===== config.mk =====
export PLATFORM = ihp-sg13g2
export DESIGN_NAME = axil_wdata_burst
export DESIGN_NICKNAME = d
export VERILOG_FILES = /design/src/rtl/axil_pkg.sv /design/src/rtl/axil_strb_gen.sv /design/src/rtl/axil_wdata_burst.sv
export SDC_FILE = /design/constraint.sdc
export NUM_CORES = 1
export LEC_CHECK = 0
export BUFFER_PORTS_ARGS = -buffer_cell sg13g2_buf_2
export CELL_PAD_IN_SITES_DETAIL_PLACEMENT = 1
export CELL_PAD_IN_SITES_GLOBAL_PLACEMENT = 1
export CORE_ASPECT_RATIO = 0.6
export CORE_MARGIN = 20
export CORE_UTILIZATION = 38
export CTS_BUF_LIST = sg13g2_buf_2 sg13g2_buf_4 sg13g2_buf_8
export DETAILED_ROUTE_END_ITERATION = 16
export PLACE_DENSITY_LB_ADDON = 0.15
export SYNTH_ARGS = -nofsm -noshare
export SYNTH_HDL_FRONTEND = slang
export SYNTH_SLANG_ARGS = --single-unit

===== constraint.sdc =====
create_clock -name clk -period 2.65 [get_ports clk]
set_clock_uncertainty 0.05 [all_clocks]
set_input_delay 0.1325 -clock clk [delete_from_list [all_inputs] [get_ports clk]]
set_output_delay 0.1325 -clock clk [all_outputs]
set_load 0.02 [all_outputs]

===== src/rtl/axil_pkg.sv =====
// rtl/axil_pkg.sv - shared defaults, width derivations and FSM states for the AXI-Lite W path
package axil_pkg;

  localparam int DATA_W_DEF    = 32;
  localparam int MAX_BEATS_DEF = 16;

  function automatic int strb_w(input int data_w);
    return data_w / 8;
  endfunction

  function automatic int len_w(input int data_w, input int max_beats);
    return $clog2(max_beats * (data_w / 8)) + 1;
  endfunction

  typedef enum logic {
    IDLE = 1'b0,
    SEND = 1'b1
  } state_e;

endpackage


===== src/rtl/axil_strb_gen.sv =====
// rtl/axil_strb_gen.sv - byte-lane enable generator for one beat of a byte-addressed burst
module axil_strb_gen
  import axil_pkg::*;
#(
  parameter  int STRB_W = strb_w(DATA_W_DEF),
  parameter  int LEN_W  = len_w(DATA_W_DEF, MAX_BEATS_DEF),
  localparam int OFF_W  = $clog2(STRB_W)
) (
  input  logic              first,
  input  logic [OFF_W-1:0]  offset,
  input  logic [LEN_W-1:0]  rem,
  output logic [STRB_W-1:0] strb
);

  logic [LEN_W:0] lo;
  logic [LEN_W:0] hi;

  // Only the first beat starts mid-word; later beats always begin at lane 0.
  always_comb begin
    lo = first ? (LEN_W+1)'(offset) : '0;
    hi = lo + (LEN_W+1)'(rem);
    for (int i = 0; i < STRB_W; i++) begin
      strb[i] = ((LEN_W+1)'(i) >= lo) && ((LEN_W+1)'(i) < hi);
    end
  end

endmodule


===== src/rtl/axil_wdata_burst.sv =====
// rtl/axil_wdata_burst.sv - AXI-Lite W-channel driver streaming a byte-length payload as strobed beats
module axil_wdata_burst
  import axil_pkg::*;
#(
  parameter  int DATA_W    = DATA_W_DEF,
  parameter  int MAX_BEATS = MAX_BEATS_DEF,
  localparam int STRB_W    = strb_w(DATA_W),
  localparam int LEN_W     = len_w(DATA_W, MAX_BEATS),
  localparam int OFF_W     = $clog2(STRB_W),
  localparam int CNT_W     = $clog2(MAX_BEATS) + 1
) (
  input  logic                             clk,
  input  logic                             reset,
  input  logic                             start,
  input  logic [LEN_W-1:0]                 byte_count,
  input  logic [OFF_W-1:0]                 byte_offset,
  input  logic [MAX_BEATS-1:0][DATA_W-1:0] data,
  output logic                             busy,
  output logic                             done,
  output logic                             err,
  output logic [CNT_W-1:0]                 beats_sent,
  output logic [DATA_W-1:0]                wdata,
  output logic [STRB_W-1:0]                wstrb,
  output logic                             wvalid,
  input  logic                             wready
);

  localparam int             IDX_W    = $clog2(MAX_BEATS);
  localparam logic [LEN_W:0] SPAN_MAX = (LEN_W+1)'(MAX_BEATS * STRB_W);

  state_e              state_q, state_d;
  logic [LEN_W-1:0]    rem_q, rem_d;
  logic [CNT_W-1:0]    beats_q, beats_d;
  logic [DATA_W-1:0]   wdata_q, wdata_d;
  logic [STRB_W-1:0]   wstrb_q, wstrb_d;
  logic                wvalid_q, wvalid_d;
  logic                done_q, done_d;
  logic                err_q, err_d;

  logic [LEN_W-1:0]    consumed;
  logic [LEN_W-1:0]    rem_after;
  logic [LEN_W-1:0]    gen_rem;
  logic                gen_first;
  logic [STRB_W-1:0]   gen_strb;
  logic [LEN_W:0]      span;
  logic [IDX_W-1:0]    nidx;

  always_comb begin
    consumed = '0;
    for (int i = 0; i < STRB_W; i++) begin
      consumed = consumed + LEN_W'(wstrb_q[i]);
    end
  end

  assign rem_after = rem_q - consumed;
  assign gen_first = (state_q == IDLE);
  assign gen_rem   = gen_first ? byte_count : rem_after;
  assign span      = (LEN_W+1)'(byte_offset) + (LEN_W+1)'(byte_count);
  assign nidx      = beats_q[IDX_W-1:0] + 1'b1;

  // Shared generator: beat 0 strobes while idle, following-beat strobes while sending.
  axil_strb_gen #(
    .STRB_W (STRB_W),
    .LEN_W  (LEN_W)
  ) u_strb_gen (
    .first  (gen_first),
    .offset (byte_offset),
    .rem    (gen_rem),
    .strb   (gen_strb)
  );

  always_ff @(posedge clk) begin
    if (reset) begin
      state_q  <= IDLE;
      rem_q    <= '0;
      beats_q  <= '0;
      wdata_q  <= '0;
      wstrb_q  <= '0;
      wvalid_q <= 1'b0;
      done_q   <= 1'b0;
      err_q    <= 1'b0;
    end else begin
      state_q  <= state_d;
      rem_q    <= rem_d;
      beats_q  <= beats_d;
      wdata_q  <= wdata_d;
      wstrb_q  <= wstrb_d;
      wvalid_q <= wvalid_d;
      done_q   <= done_d;
      err_q    <= err_d;
    end
  end

  always_comb begin
    state_d  = state_q;
    rem_d    = rem_q;
    beats_d  = beats_q;
    wdata_d  = wdata_q;
    wstrb_d  = wstrb_q;
    wvalid_d = wvalid_q;
    done_d   = 1'b0;
    err_d    = 1'b0;
    case (state_q)
      IDLE: begin
        if (start) begin
          if (byte_count == '0) begin
            done_d = 1'b1;
          end else if (span > SPAN_MAX) begin
            err_d = 1'b1;
          end else begin
            state_d  = SEND;
            rem_d    = byte_count;
            beats_d  = '0;
            wdata_d  = data[0];
            wstrb_d  = gen_strb;
            wvalid_d = 1'b1;
          end
        end
      end
      SEND: begin
        if (wready) begin
          beats_d = beats_q + 1'b1;
          rem_d   = rem_after;
          if (rem_after == '0) begin
            state_d  = IDLE;
            wvalid_d = 1'b0;
            wstrb_d  = '0;
            done_d   = 1'b1;
          end else begin
            wdata_d = data[nidx];
            wstrb_d = gen_strb;
          end
        end
      end
      default: state_d = IDLE;
    endcase
  end

  assign busy       = (state_q == SEND);
  assign done       = done_q;
  assign err        = err_q;
  assign beats_sent = beats_q;
  assign wdata      = wdata_q;
  assign wstrb      = wstrb_q;
  assign wvalid     = wvalid_q;

endmodule


== Word-level counts from Yosys, hierarchy flattened ==
Index checks and enable logic that the tools add are counted.
W data, S select, Z words.
Operators by class
  $add $sub $neg: 8
  magnitude comparators: 10
  equality and inequality tests: 6
  muxes and demuxes: 44
  bitwise gates (word level): 2
  reduce and logical (&&, ||, !) cells: 10
Operators by type and width (number)
  $mux W32: 6
  $bmux W32 S4: 1
  $pmux W32 S2: 1
  $mux W7: 5
  $mux W4: 5
  $mux W5: 4
  $ge A1 B8 Y1 const A: 2
  $ge A2 B8 Y1 const A: 2
  $lt A1 B8 Y1 const A: 2
  $lt A2 B8 Y1 const A: 2
  $mux W1: 15
  $logic_not A7 Y1: 2
  $pmux W7 S2: 1
  $ne A2 B2 Y1 const B: 5
  $pmux W5 S2: 1
  $reduce_and A5 Y1: 2
  $add A2 B7 Y8: 1
  $add A8 B7 Y8: 1
  $gt A8 B7 Y1 const B: 1
  $pmux W4 S2: 1
  $sub A7 B4 Y7: 1
  $pmux W1 S2: 3
  $add A5 B1 Y5 const B: 1
  $lt A4 B5 Y1 const B: 1
  other kinds (10): 14
Storage, ports and cells
  register bits after elaboration: 52
  input port bits: 525
  output and inout bits: 45
  word-level logic and storage cells: 88

== Longest topological paths before layout ==
Gate-level depths: netlist (run 1).
  depth in word-level cells: 12
  gate-level depth with buffers: 13

== Modules after synthesis ==
A second synthesis (run 1) with hierarchy kept.
Second synthesis, totals
  cells, all modules: 650
  area, all modules: 13217.6 sq um
By module, submodules not included
  axil_wdata_burst: times used 1, cells an instance 630, area each 13019.9 sq um, seq. area each 2547.4 sq um
  axil_strb_gen: times used 1, cells an instance 20, area each 197.7 sq um, seq. area each 0.0 sq um

== Least setup slack after synthesis (run 1) ==
Ideal clock, no wire load.
  path kind: reg-to-reg
  from: register beats_q[1] (netlist: beats_sent[1])
  to: register wdata_q[20] (netlist: wdata[20])
  library setup time: 0.131 ns
  data arrival time: 1.556 ns
  data required time: 2.469 ns
  path slack: 0.914 ns
  cell stages (with the launch flop): 10
  clock period less this slack: 1.736 ns
  path through: dfrbpq_1 buf_1 nand3_1 xnor2_1 buf_2 buf_1 mux4_1 mux2_1 nor2_2 nor3_2
On the way
  cells in the longest elaborated chain, start to end: 6
Ends and longest elaborated chain
  start: declaration: RTL line axil_wdata_burst.sv:33  | logic [CNT_W-1:0] beats_q, beats_d;
  start signal: assignment: RTL line axil_wdata_burst.sv:85  | beats_q <= beats_d;
  $add A4 B1 Y4: RTL line axil_wdata_burst.sv:59  | assign nidx = beats_q[IDX_W-1:0] + 1'b1;
  $bmux W32 S4: RTL line axil_wdata_burst.sv:130  | wdata_d = data[nidx];
  $mux W32 (not written as such): RTL line axil_wdata_burst.sv:130
  $mux W32: RTL line axil_wdata_burst.sv:124  | if (rem_after == '0) begin
  $mux W32: RTL line axil_wdata_burst.sv:121  | if (wready) begin
  $pmux W32 S2: RTL line axil_wdata_burst.sv:103  | case (state_q)
  end signal: assignment: RTL line axil_wdata_burst.sv:86  | wdata_q <= wdata_d;
  end: declaration: RTL line axil_wdata_burst.sv:34  | logic [DATA_W-1:0] wdata_q, wdata_d;
Every way passes these cells. The select of a mux whose other input is x is not followed.
A chain may end at the register's enable or synchronous reset.

== Final worst setup path (run 1) ==
  from: register wstrb_q[0] (netlist: wstrb[0])
  to: register wdata_q[3] (netlist: wdata[3])
On the way
  cells in the longest elaborated chain, start to end: 7
Ends and longest elaborated chain
  start: declaration: RTL line axil_wdata_burst.sv:35  | logic [STRB_W-1:0] wstrb_q, wstrb_d;
  start signal: assignment: RTL line axil_wdata_burst.sv:87  | wstrb_q <= wstrb_d;
  $add A1 B1 Y2: RTL line axil_wdata_burst.sv:51  | consumed = consumed + LEN_W'(wstrb_q[i]);
  $add A2 B1 Y3: RTL line axil_wdata_burst.sv:51
  $add A3 B1 Y4: RTL line axil_wdata_burst.sv:51
  $sub A7 B4 Y7: RTL line axil_wdata_burst.sv:55  | assign rem_after = rem_q - consumed;
  $logic_not A7 Y1: RTL line axil_wdata_burst.sv:124
  $ne A2 B2 Y1 (no line)
  $reduce_and A5 Y1 (no line)
Every way passes these cells.

==> flow_metrics.env, run 1 <==
export IMPL_status="completed"
export IMPL_max_freq_ghz=0.430
export IMPL_dp_final_hpwl_um=51700
export IMPL_yosysWarnings=1
export IMPL_ant_nets=0
export IMPL_ys_types=37
export IMPL_worstPathMaxFanout=8
export IMPL_p_int_uw=1960
export IMPL_synth_compound_area_share_pct=5.96
export IMPL_synth_xor_area_share_pct=1.42
export IMPL_drive_gt1_share_pct=51.4
export IMPL_track_usage_pct=13.9
export IMPL_r2r_end="wdata[3]$_SDFFE_PP0P_"
export IMPL_mostFrequentLayoutCells="580 x buf_2, 159 x mux4_1, 79 x buf_1"
export IMPL_synth_cells=629
export IMPL_end_kind="flip-flop"
export IMPL_h_tree_depth=3
export IMPL_grt_pass1_vias=8913
export IMPL_final_period_utilization_pct=87.8
export IMPL_cts_clk_slew_worst_paths_ns=0.03
export IMPL_hold_viol_final=0
export IMPL_crit_path_start_kind="flip-flop"
export IMPL_finalPower_uw=2680
export IMPL_cts_hold_buf=0
export IMPL_coreArea_mm2=0.0337
export IMPL_drv_fanout=0
export IMPL_rsz0062_at_grt="no"
export IMPL_worstPathArrival_ns=2.33
export IMPL_crit_path_end="wdata[3]$_SDFFE_PP0P_"
export IMPL_globalplace_congestion=0.709
export IMPL_r2r_cells=12
export IMPL_cts_setup_buffers=0
export IMPL_die_w_um=282
export IMPL_n_antenna_cell=0
export IMPL_ir_drop_mv=4.16
export IMPL_utilization_pct=56.3
export IMPL_final_common_cell="buf_2"
export IMPL_path_class="reg -> reg"
export IMPL_fillers=2299
export IMPL_io_pins=570
export IMPL_p_comb_share_pct=38.0
export IMPL_syn_area_per_cell_um2=21.1
export IMPL_power_switching_uw=718
export IMPL_portBuffers=569
export IMPL_grt_max_degree=9
export IMPL_via_count=7878
export IMPL_seqPwrFrac_pct=44.5
export IMPL_switching_share_pct=26.7
export IMPL_antenna_found_initial=0
export IMPL_cts_buffers=9
export IMPL_fin_crit_ns=2.33
export IMPL_cts_tree="built"
export IMPL_ff2ff_setup_slack_ns=0.32
export IMPL_cts_sinks=52
export IMPL_die_h_um=185
export IMPL_cap_violations=0
export IMPL_crit_path_start="wstrb[0]$_SDFFE_PP0P_"
export IMPL_clock_latency_ns=0.18
export IMPL_hold_class="in -> reg"
export IMPL_worstPathRequired_ns=2.65
export IMPL_post_cts_resize_count=0
export IMPL_cts_root_buf="buf_8"
export IMPL_worst_slew_pin_slew_ns=0.419
export IMPL_synth_simple_area_share_pct=15.9
export IMPL_tns_ns=0
export IMPL_drt_pass1_iterations=4
export IMPL_max_slew_margin_pct=83.3
export IMPL_fin_cells=1284
export IMPL_slew_violations=0
export IMPL_synthMuxAreaShare_pct=50.3
export IMPL_leakagePower_uw=0.920
export IMPL_wl_per_cell_um=44.6
export IMPL_row_count=37
export IMPL_drt_vias_per_instance=6.14
export IMPL_clockPowerShare_pct=17.5
export IMPL_wl_um=57300
export IMPL_grt_overflow=0
export IMPL_nNetsFinal=1807
export IMPL_cts_path_max_buffers=2
export IMPL_tap_cells=0
export IMPL_p_per_area_mw_per_mm2=141
export IMPL_placed_cells=1271
export IMPL_drcViolationCount=0
export IMPL_syn_area_mm2=0.0133
export IMPL_design_die_area_mm2=0.0521
export IMPL_grt_pass1_wl_um=78400
export IMPL_synth_comb_area_leader="multiplexers"
export IMPL_rr_startpoint="wstrb[0]$_SDFFE_PP0P_"
export IMPL_start_util_pct=39.5
export IMPL_yosysSeqAreaShare_pct=19.1
export IMPL_setup_viol=0
export IMPL_area_growth_pct=42.6
export IMPL_synth_main_ff_cell="dfrbpq_1"
export IMPL_drtIter0Drc=383
export IMPL_ys_seq_elements=52
==> layout make-up <==
cell class                      instances  area [um2]  share of cell area, %
Timing Repair Buffer                  664        5930                   31.3
Clock buffer                            9         212                   1.12
Inverter                               15        81.6                  0.431
Multi-Input combinational cell        488        9790                   51.6
Clock inverter                          4        21.8                  0.115
Tie cell                               52         377                   1.99
Sequential cell                        52        2550                   13.4
==> critical path, cell delays in order (launching register included) <==
cell and delay, ns:
dfrbpq_1 0.27, buf_2 0.17, or2_1 0.12, nor3_1 0.05, nor4_2 0.18, nand3_1 0.19
a221oi_1 0.17, a221oi_1 0.09, o21ai_1 0.32, buf_4 0.23, buf_1 0.17, nor2b_1 0.15
nor3_2 0.04
==> cell families after synthesis <==
| logic type | Yosys count |
|---|---|
| simple gates | 205 |
| mux | 194 |
| buf+inv | 88 |
| compound gates | 76 |
| flops | 52 |
| xor+xnor | 13 |
| other cells | 1 |
==> registers in the layout, indices dropped and copies added (netlist names) <==
register and flops:
done 1, err 1, beats_sent 5, busy 1, wvalid 1, wdata 32
rem_q 7, wstrb 4
==> cells in the mapped netlist (2+ instances only) <==
cell / number / area share (%)
and2_1: 5 / 0.34
nor4_2: 2 / 0.33
a21oi_1: 26 / 1.8
nor3_1: 12 / 0.82
or2_1: 6 / 0.41
buf_2: 11 / 0.75
nand2_2: 2 / 0.16
or3_1: 3 / 0.29
buf_16: 5 / 1.7
nor2_1: 30 / 1.6
o21ai_1: 23 / 1.6
nor3_2: 33 / 4.1
nand2_1: 26 / 1.4
dfrbpq_1: 52 / 19
a221oi_1: 10 / 1.1
nor2b_2: 2 / 0.19
xor2_1: 7 / 0.76
buf_8: 8 / 1.4
mux4_1: 159 / 46
mux2_1: 35 / 4.8
nor2b_1: 35 / 2.4
a22oi_1: 8 / 0.65
nor4_1: 2 / 0.16
nand3_1: 12 / 0.82
a21o_1: 8 / 0.76
nor2_2: 25 / 2.0
nand4_1: 2 / 0.16
nand2b_1: 5 / 0.34
inv_1: 15 / 0.61
xnor2_1: 6 / 0.65
buf_1: 48 / 2.6
==> routing by layer <==
metal / wire length (um) / global-route usage, % / up-vias
Metal1: - / - / 3974
Metal2: 27800 / 31.3 / 3822
Metal3: 28400 / 24.9 / 82
Metal4: 1000 / 0.204 / 0
Metal5: 0 / 0 / -
==> worst min path at each step <==
stage,from,cells past startpoint,to
floorplan,reset,3,err$_SDFF_PP0_
CTS,start,4,err$_SDFF_PP0_
detailed placement,wdata[25]$_SDFFE_PP0P_,2,wdata[25]$_SDFFE_PP0P_
finish,start,4,err$_SDFF_PP0_
global route,start,4,err$_SDFF_PP0_
global placement,wdata[24]$_SDFFE_PP0P_,2,wdata[24]$_SDFFE_PP0P_
==> power groups by stage <==
stage	Sequential [uW]	Clock [uW]	Combinational [uW]
after floorplan	1230	0	571
after global placement	1200	0	991
after detailed placement	1200	0	1010
after CTS	1190	482	1010
after global routing	1200	510	1090
final	1190	470	1020
==> through the flow <==
| step | instance area (um2) | hold slack [ns] | setup slack, ns |
|---|---|---|---|
| 2_1_floorplan | 13700 | 0.219 | 0.914 |
| 3_3_place_gp | 18700 | 0.255 | 0.421 |
| 3_5_place_dp | 18700 | 0.262 | 0.286 |
| 4_1_cts | 19000 | 0.155 | 0.275 |
| 5_1_grt | 19000 | 0.175 | 0.0223 |
| 6_report | 19000 | 0.172 | 0.323 |
(Power assumes the default switching activity.)
==> inputs of run 2 (changes only) <==
--- a/config.mk
+++ b/config.mk
@@ -13,7 +13,7 @@
 export CORE_UTILIZATION = 38
 export CTS_BUF_LIST = sg13g2_buf_2 sg13g2_buf_4 sg13g2_buf_8
 export DETAILED_ROUTE_END_ITERATION = 16
-export PLACE_DENSITY_LB_ADDON = 0.15
+export PLACE_DENSITY_LB_ADDON = 0.1
 export SYNTH_ARGS = -nofsm -noshare
 export SYNTH_HDL_FRONTEND = slang
 export SYNTH_SLANG_ARGS = --single-unit
==> flow_metrics.env, run 2 (synthesis results as in run 1) <==
export IMPL_status="completed"
export IMPL_fin_crit_ns=2.39
export IMPL_cts_sinks=52
export IMPL_grt_pass1_wl_um=76800
export IMPL_track_usage_pct=13.6
export IMPL_worstPathRequired_ns=2.65
export IMPL_cap_violations=0
export IMPL_ir_drop_mv=2.75
export IMPL_r2r_cells=13
export IMPL_drtIter0Drc=337
export IMPL_final_period_utilization_pct=90.3
export IMPL_setup_viol=0
export IMPL_drv_fanout=0
export IMPL_antenna_found_initial=0
export IMPL_h_tree_depth=3
export IMPL_metal4_length_um=873
export IMPL_worstPathMaxFanout=8
export IMPL_worst_slew_pin_slew_ns=0.435
export IMPL_row_count=37
export IMPL_ant_nets=0
export IMPL_final_common_cell="buf_2"
export IMPL_n_antenna_cell=0
export IMPL_path_cells="buf_1 -> or2_1 -> nor3_1 -> nor4_2 -> nand3_1 -> a221oi_1 -> a221oi_1 -> o21ai_1 -> buf_2 -> buf_1 -> buf_1 -> nor2b_1 -> nor3_2"
export IMPL_wl_um=55900
export IMPL_metal2_length_um=27700
export IMPL_p_per_area_mw_per_mm2=141
export IMPL_cp_slowest_cell="dfrbpq_1"
export IMPL_nNetsFinal=1813
export IMPL_cts_path_max_buffers=2
export IMPL_grt_pass1_vias=8899
export IMPL_rr_startpoint="wstrb[0]$_SDFFE_PP0P_"
export IMPL_drive_gt1_share_pct=50.7
export IMPL_dpl_cell_area_mm2=0.0187
export IMPL_drt_vias_per_instance=6.01
export IMPL_leakagePower_uw=0.920
export IMPL_cp_top_family="simple AND/OR/NAND/NOR gates"
export IMPL_drcViolationCount=0
export IMPL_post_cts_resize_count=0
export IMPL_hold_viol_final=0
export IMPL_rsz0062_at_grt="no"
export IMPL_portBuffers=569
export IMPL_hold_class="in -> reg"
export IMPL_cpMostUsedCell="buf_1"
export IMPL_crit_path_start_kind="flip-flop"
export IMPL_slew_violations=0
export IMPL_design_die_area_mm2=0.0521
export IMPL_globalplace_congestion=0.685
export IMPL_largest_reg_flops=32
export IMPL_mostFrequentLayoutCells="576 x buf_2, 159 x mux4_1, 91 x buf_1"
export IMPL_start_util_pct=39.5
export IMPL_die_h_um=185
export IMPL_tns_ns=0
export IMPL_end_kind="flip-flop"
export IMPL_dp_final_hpwl_um=50700
export IMPL_cp_num_buf_inv=4
export IMPL_cts_root_buf="buf_8"
export IMPL_slowest_delay_ns=0.26
export IMPL_grt_overflow=0
export IMPL_grt_max_degree=9
export IMPL_ff2ff_setup_slack_ns=0.26
export IMPL_max_freq_ghz=0.418
export IMPL_worstPathArrival_ns=2.39
export IMPL_coreArea_mm2=0.0337
export IMPL_dr_wl_metal3_um=27300
export IMPL_wl_per_cell_um=43.3
export IMPL_r2r_end="wdata[20]$_SDFFE_PP0P_"
export IMPL_via_count=7759
export IMPL_max_slew_margin_pct=82.6
export IMPL_io_pins=570
export IMPL_fillers=2294
export IMPL_drt_pass1_iterations=4
export IMPL_area_growth_pct=42.6
export IMPL_cts_hold_buf=0
export IMPL_path_class="reg -> reg"
export IMPL_tap_cells=0
export IMPL_hp_start="reset"
export IMPL_final_area_mm2=0.0190
export IMPL_cts_clk_slew_worst_paths_ns=0.03
export IMPL_utilization_pct=56.3
export IMPL_cts_tree="built"
export IMPL_cts_setup_buffers=0
export IMPL_die_w_um=282
export IMPL_hold_end="wdata[7]$_SDFFE_PP0P_"
export IMPL_cts_buffers=9
export IMPL_clock_latency_ns=0.18
export IMPL_worstHoldPathCells=2
## run 2: metrics by stage
stage | hold slack [ns] | cells | total power (uW) | setup WS (ns)
detailed placement | 0.264 | 1275 | 2210 | 0.121
floorplan | 0.219 | 680 | 1800 | 0.914
finish | 0.107 | 1290 | 2670 | 0.257
CTS | 0.0983 | 1288 | 2680 | 0.118
global route | 0.104 | 1290 | 2790 | 0.0439
global placement | 0.247 | 1275 | 2190 | 0.262
## run 2: report_power, final
part	switching, uW	internal [uW]
registers	32.8	1160
clock network	205	255
logic	468	551
## run 2: routing by layer
metal	part of all wire, %	GRT usage, %	vias up
Metal5	0	0	-
Metal4	1.6	0.0850	0
Metal3	49	24.0	89
Metal2	50	31.0	3679
Metal1	-	-	3991
## run 2: worst max-delay path by stage
stage | start | end | slack [ns] | cells after the start
finish | wstrb[0]$_SDFFE_PP0P_ | wdata[20]$_SDFFE_PP0P_ | 0.26 | 13
global route | wstrb[0]$_SDFFE_PP0P_ | wdata[20]$_SDFFE_PP0P_ | 0.04 | 13
CTS | wstrb[0]$_SDFFE_PP0P_ | wdata[22]$_SDFFE_PP0P_ | 0.12 | 12
detailed placement | wstrb[0]$_SDFFE_PP0P_ | wdata[24]$_SDFFE_PP0P_ | 0.12 | 12
global placement | wstrb[0]$_SDFFE_PP0P_ | wdata[20]$_SDFFE_PP0P_ | 0.26 | 12
floorplan | beats_sent[1]$_SDFFE_PP0P_ | wdata[20]$_SDFFE_PP0P_ | 0.91 | 9
## run 2: area by class of cell
cell class	count	area (um2)	share of cell area, %
tie	52	377	1.99
inverter	15	81.6	0.430
timing repair buffer	670	5950	31.3
multi-input combinational	488	9790	51.6
clock inverter	4	21.8	0.115
sequential	52	2550	13.4
clock buffer	9	212	1.12
## run 2: worst reg2reg max path, stage by stage, from the launching register on
cell	delay, ns
dfrbpq_1	0.26
buf_1	0.21
or2_1	0.14
nor3_1	0.05
nor4_2	0.21
nand3_1	0.21
a221oi_1	0.21
a221oi_1	0.11
o21ai_1	0.11
buf_2	0.13
buf_1	0.17
buf_1	0.20
nor2b_1	0.15
nor3_2	0.04
==> inputs of run 3 (changes only) <==
==> constraint.sdc (replaced) <==
create_clock -name clk -period 2.83 [get_ports clk]
set_clock_uncertainty 0.05 [all_clocks]
set_input_delay 0.1415 -clock clk [delete_from_list [all_inputs] [get_ports clk]]
set_output_delay 0.1415 -clock clk [all_outputs]
set_load 0.02 [all_outputs]
==> flow_metrics.env, run 3 (synthesis results as in run 1) <==
export IMPL_cts_setup_buffers=0
export IMPL_antenna_found_initial=0
export IMPL_mostFrequentLayoutCells="571 x buf_2, 159 x mux4_1, 98 x buf_1"
export IMPL_crit_path_start_kind="flip-flop"
export IMPL_worstPathArrival_ns=2.45
export IMPL_tns_ns=0
export IMPL_cts_tree="built"
export IMPL_end_kind="flip-flop"
export IMPL_p_per_area_mw_per_mm2=132
export IMPL_rsz0062_at_grt="no"
export IMPL_p_comb_share_pct=38.2
export IMPL_clockPowerShare_pct=17.3
export IMPL_hold_viol_final=0
export IMPL_dp_final_hpwl_um=51500
export IMPL_portBuffers=569
export IMPL_drt_pass1_iterations=5
export IMPL_leakagePower_uw=0.931
export IMPL_drtIter0Drc=331
export IMPL_fillers=2251
export IMPL_cts_path_max_buffers=2
export IMPL_worstPathMaxFanout=8
export IMPL_max_freq_ghz=0.410
export IMPL_fin_crit_ns=2.44
export IMPL_max_slew_margin_pct=83.4
export IMPL_via_count=7948
export IMPL_cts_sinks=52
export IMPL_slowest_delay_ns=0.27
export IMPL_grt_overflow=0
export IMPL_status="completed"
export IMPL_final_common_cell="buf_2"
export IMPL_io_pins=570
export IMPL_cpMostUsedCell="buf_1"
export IMPL_crit_path_start="wstrb[0]$_SDFFE_PP0P_"
export IMPL_metal4_length_um=811
export IMPL_slew_violations=0
export IMPL_cap_violations=0
export IMPL_power_switching_uw=670
export IMPL_p_int_uw=1840
export IMPL_start_util_pct=39.5
export IMPL_metal2_length_um=28200
export IMPL_dr_wl_metal3_um=27900
export IMPL_design_die_area_mm2=0.0521
export IMPL_area_growth_pct=42.3
export IMPL_rr_startpoint="wstrb[0]$_SDFFE_PP0P_"
export IMPL_grt_pass1_wl_um=78100
export IMPL_coreArea_mm2=0.0337
export IMPL_setup_viol=0
export IMPL_grt_pass1_vias=9001
export IMPL_hold_class="in -> reg"
export IMPL_ir_drop_mv=4.94
export IMPL_grt_max_degree=9
export IMPL_cts_buffers=9
export IMPL_final_period_utilization_pct=86.3
export IMPL_globalplace_congestion=0.689
export IMPL_die_h_um=185
export IMPL_n_antenna_cell=0
export IMPL_drcViolationCount=0
export IMPL_row_count=37
export IMPL_wl_um=56800
export IMPL_hp_start="start"
export IMPL_largest_reg_flops=32
export IMPL_tap_cells=0
export IMPL_clock_latency_ns=0.18
export IMPL_path_class="reg -> reg"
export IMPL_pre_cts_ws_ns=0.432
export IMPL_switching_share_pct=26.7
export IMPL_cts_root_buf="buf_8"
export IMPL_cp_slowest_cell="o21ai_1"
export IMPL_seqPwrFrac_pct=44.5
export IMPL_h_tree_depth=3
export IMPL_ant_nets=0
export IMPL_worst_slew_pin_slew_ns=0.417
export IMPL_post_cts_resize_count=0
export IMPL_nNetsFinal=1813
export IMPL_worstPathRequired_ns=2.83
export IMPL_drive_gt1_share_pct=50.2
export IMPL_drv_fanout=0
export IMPL_track_usage_pct=13.8
export IMPL_setup_ws_ns=0.388
export IMPL_cts_clk_slew_worst_paths_ns=0.03
export IMPL_path_cells="buf_1 -> or2_1 -> nor3_1 -> nor4_2 -> nand3_1 -> a221oi_1 -> a221oi_1 -> o21ai_1 -> buf_1 -> buf_1 -> nor2b_1 -> nor3_2"
export IMPL_die_w_um=282
export IMPL_cts_hold_buf=0
export IMPL_drt_vias_per_instance=6.16
export IMPL_wl_per_cell_um=44.1
[run 3: final cells by class]
cell class / count / area, um2 / area share, %
timing repair buffer: 670 / 5910 / 31.2
clock buffer: 9 / 212 / 1.12
inverter: 15 / 81.6 / 0.431
multi-input combinational: 488 / 9790 / 51.7
sequential: 52 / 2550 / 13.5
clock inverter: 4 / 21.8 / 0.115
tie: 52 / 377 / 1.99
[run 3: worst max-delay path, delay by kind of cell (launching register included)]
kind	cells	cell delay (ns)
flip-flops	1	0.20
AO/OA/AOI/OAI	3	0.58
buffers and inverters	3	0.67
AND/OR/NAND/NOR	6	0.83
[run 3: final timing paths]
kind	to	slack (ns)	cells past startpoint
setup / recovery	wdata[17]$_SDFFE_PP0P_	0.39	12
hold / removal	err$_SDFF_PP0_	0.17	4
setup reg to reg	wdata[17]$_SDFFE_PP0P_	0.39	12
hold reg to reg	wdata[2]$_SDFFE_PP0P_	0.27	2
[run 3: layer usage]
layer | track usage [%] | vias to the layer above | part of all wire [%]
Metal5 | 0 | - | 0.012
Metal4 | 0.0680 | 2 | 1.4
Metal3 | 24.4 | 92 | 49
Metal2 | 31.7 | 3875 | 50
Metal1 | - | 3979 | -
[run 3: per-stage QoR]
stage | area, um2 | hold slack (ns) | std cells | util [%] | power (uW)
floorplan | 13700 | 0.228 | 680 | - | 1680
global placement | 18700 | 0.249 | 1277 | 55.5 | 2050
detailed placement | 18700 | 0.259 | 1277 | 55.5 | 2070
finish | 18900 | 0.167 | 1290 | 56.2 | 2510
CTS | 18900 | 0.151 | 1290 | 56.2 | 2510
global route | 18900 | 0.161 | 1290 | 56.2 | 2610
[run 3: power by group through the flow]
stage,Clock [uW],Sequential (uW),Combinational (uW)
after floorplan,0,1150,534
after global placement,0,1120,926
after detailed placement,0,1130,949
after CTS,444,1120,952
after global routing,469,1120,1020
final,433,1120,959
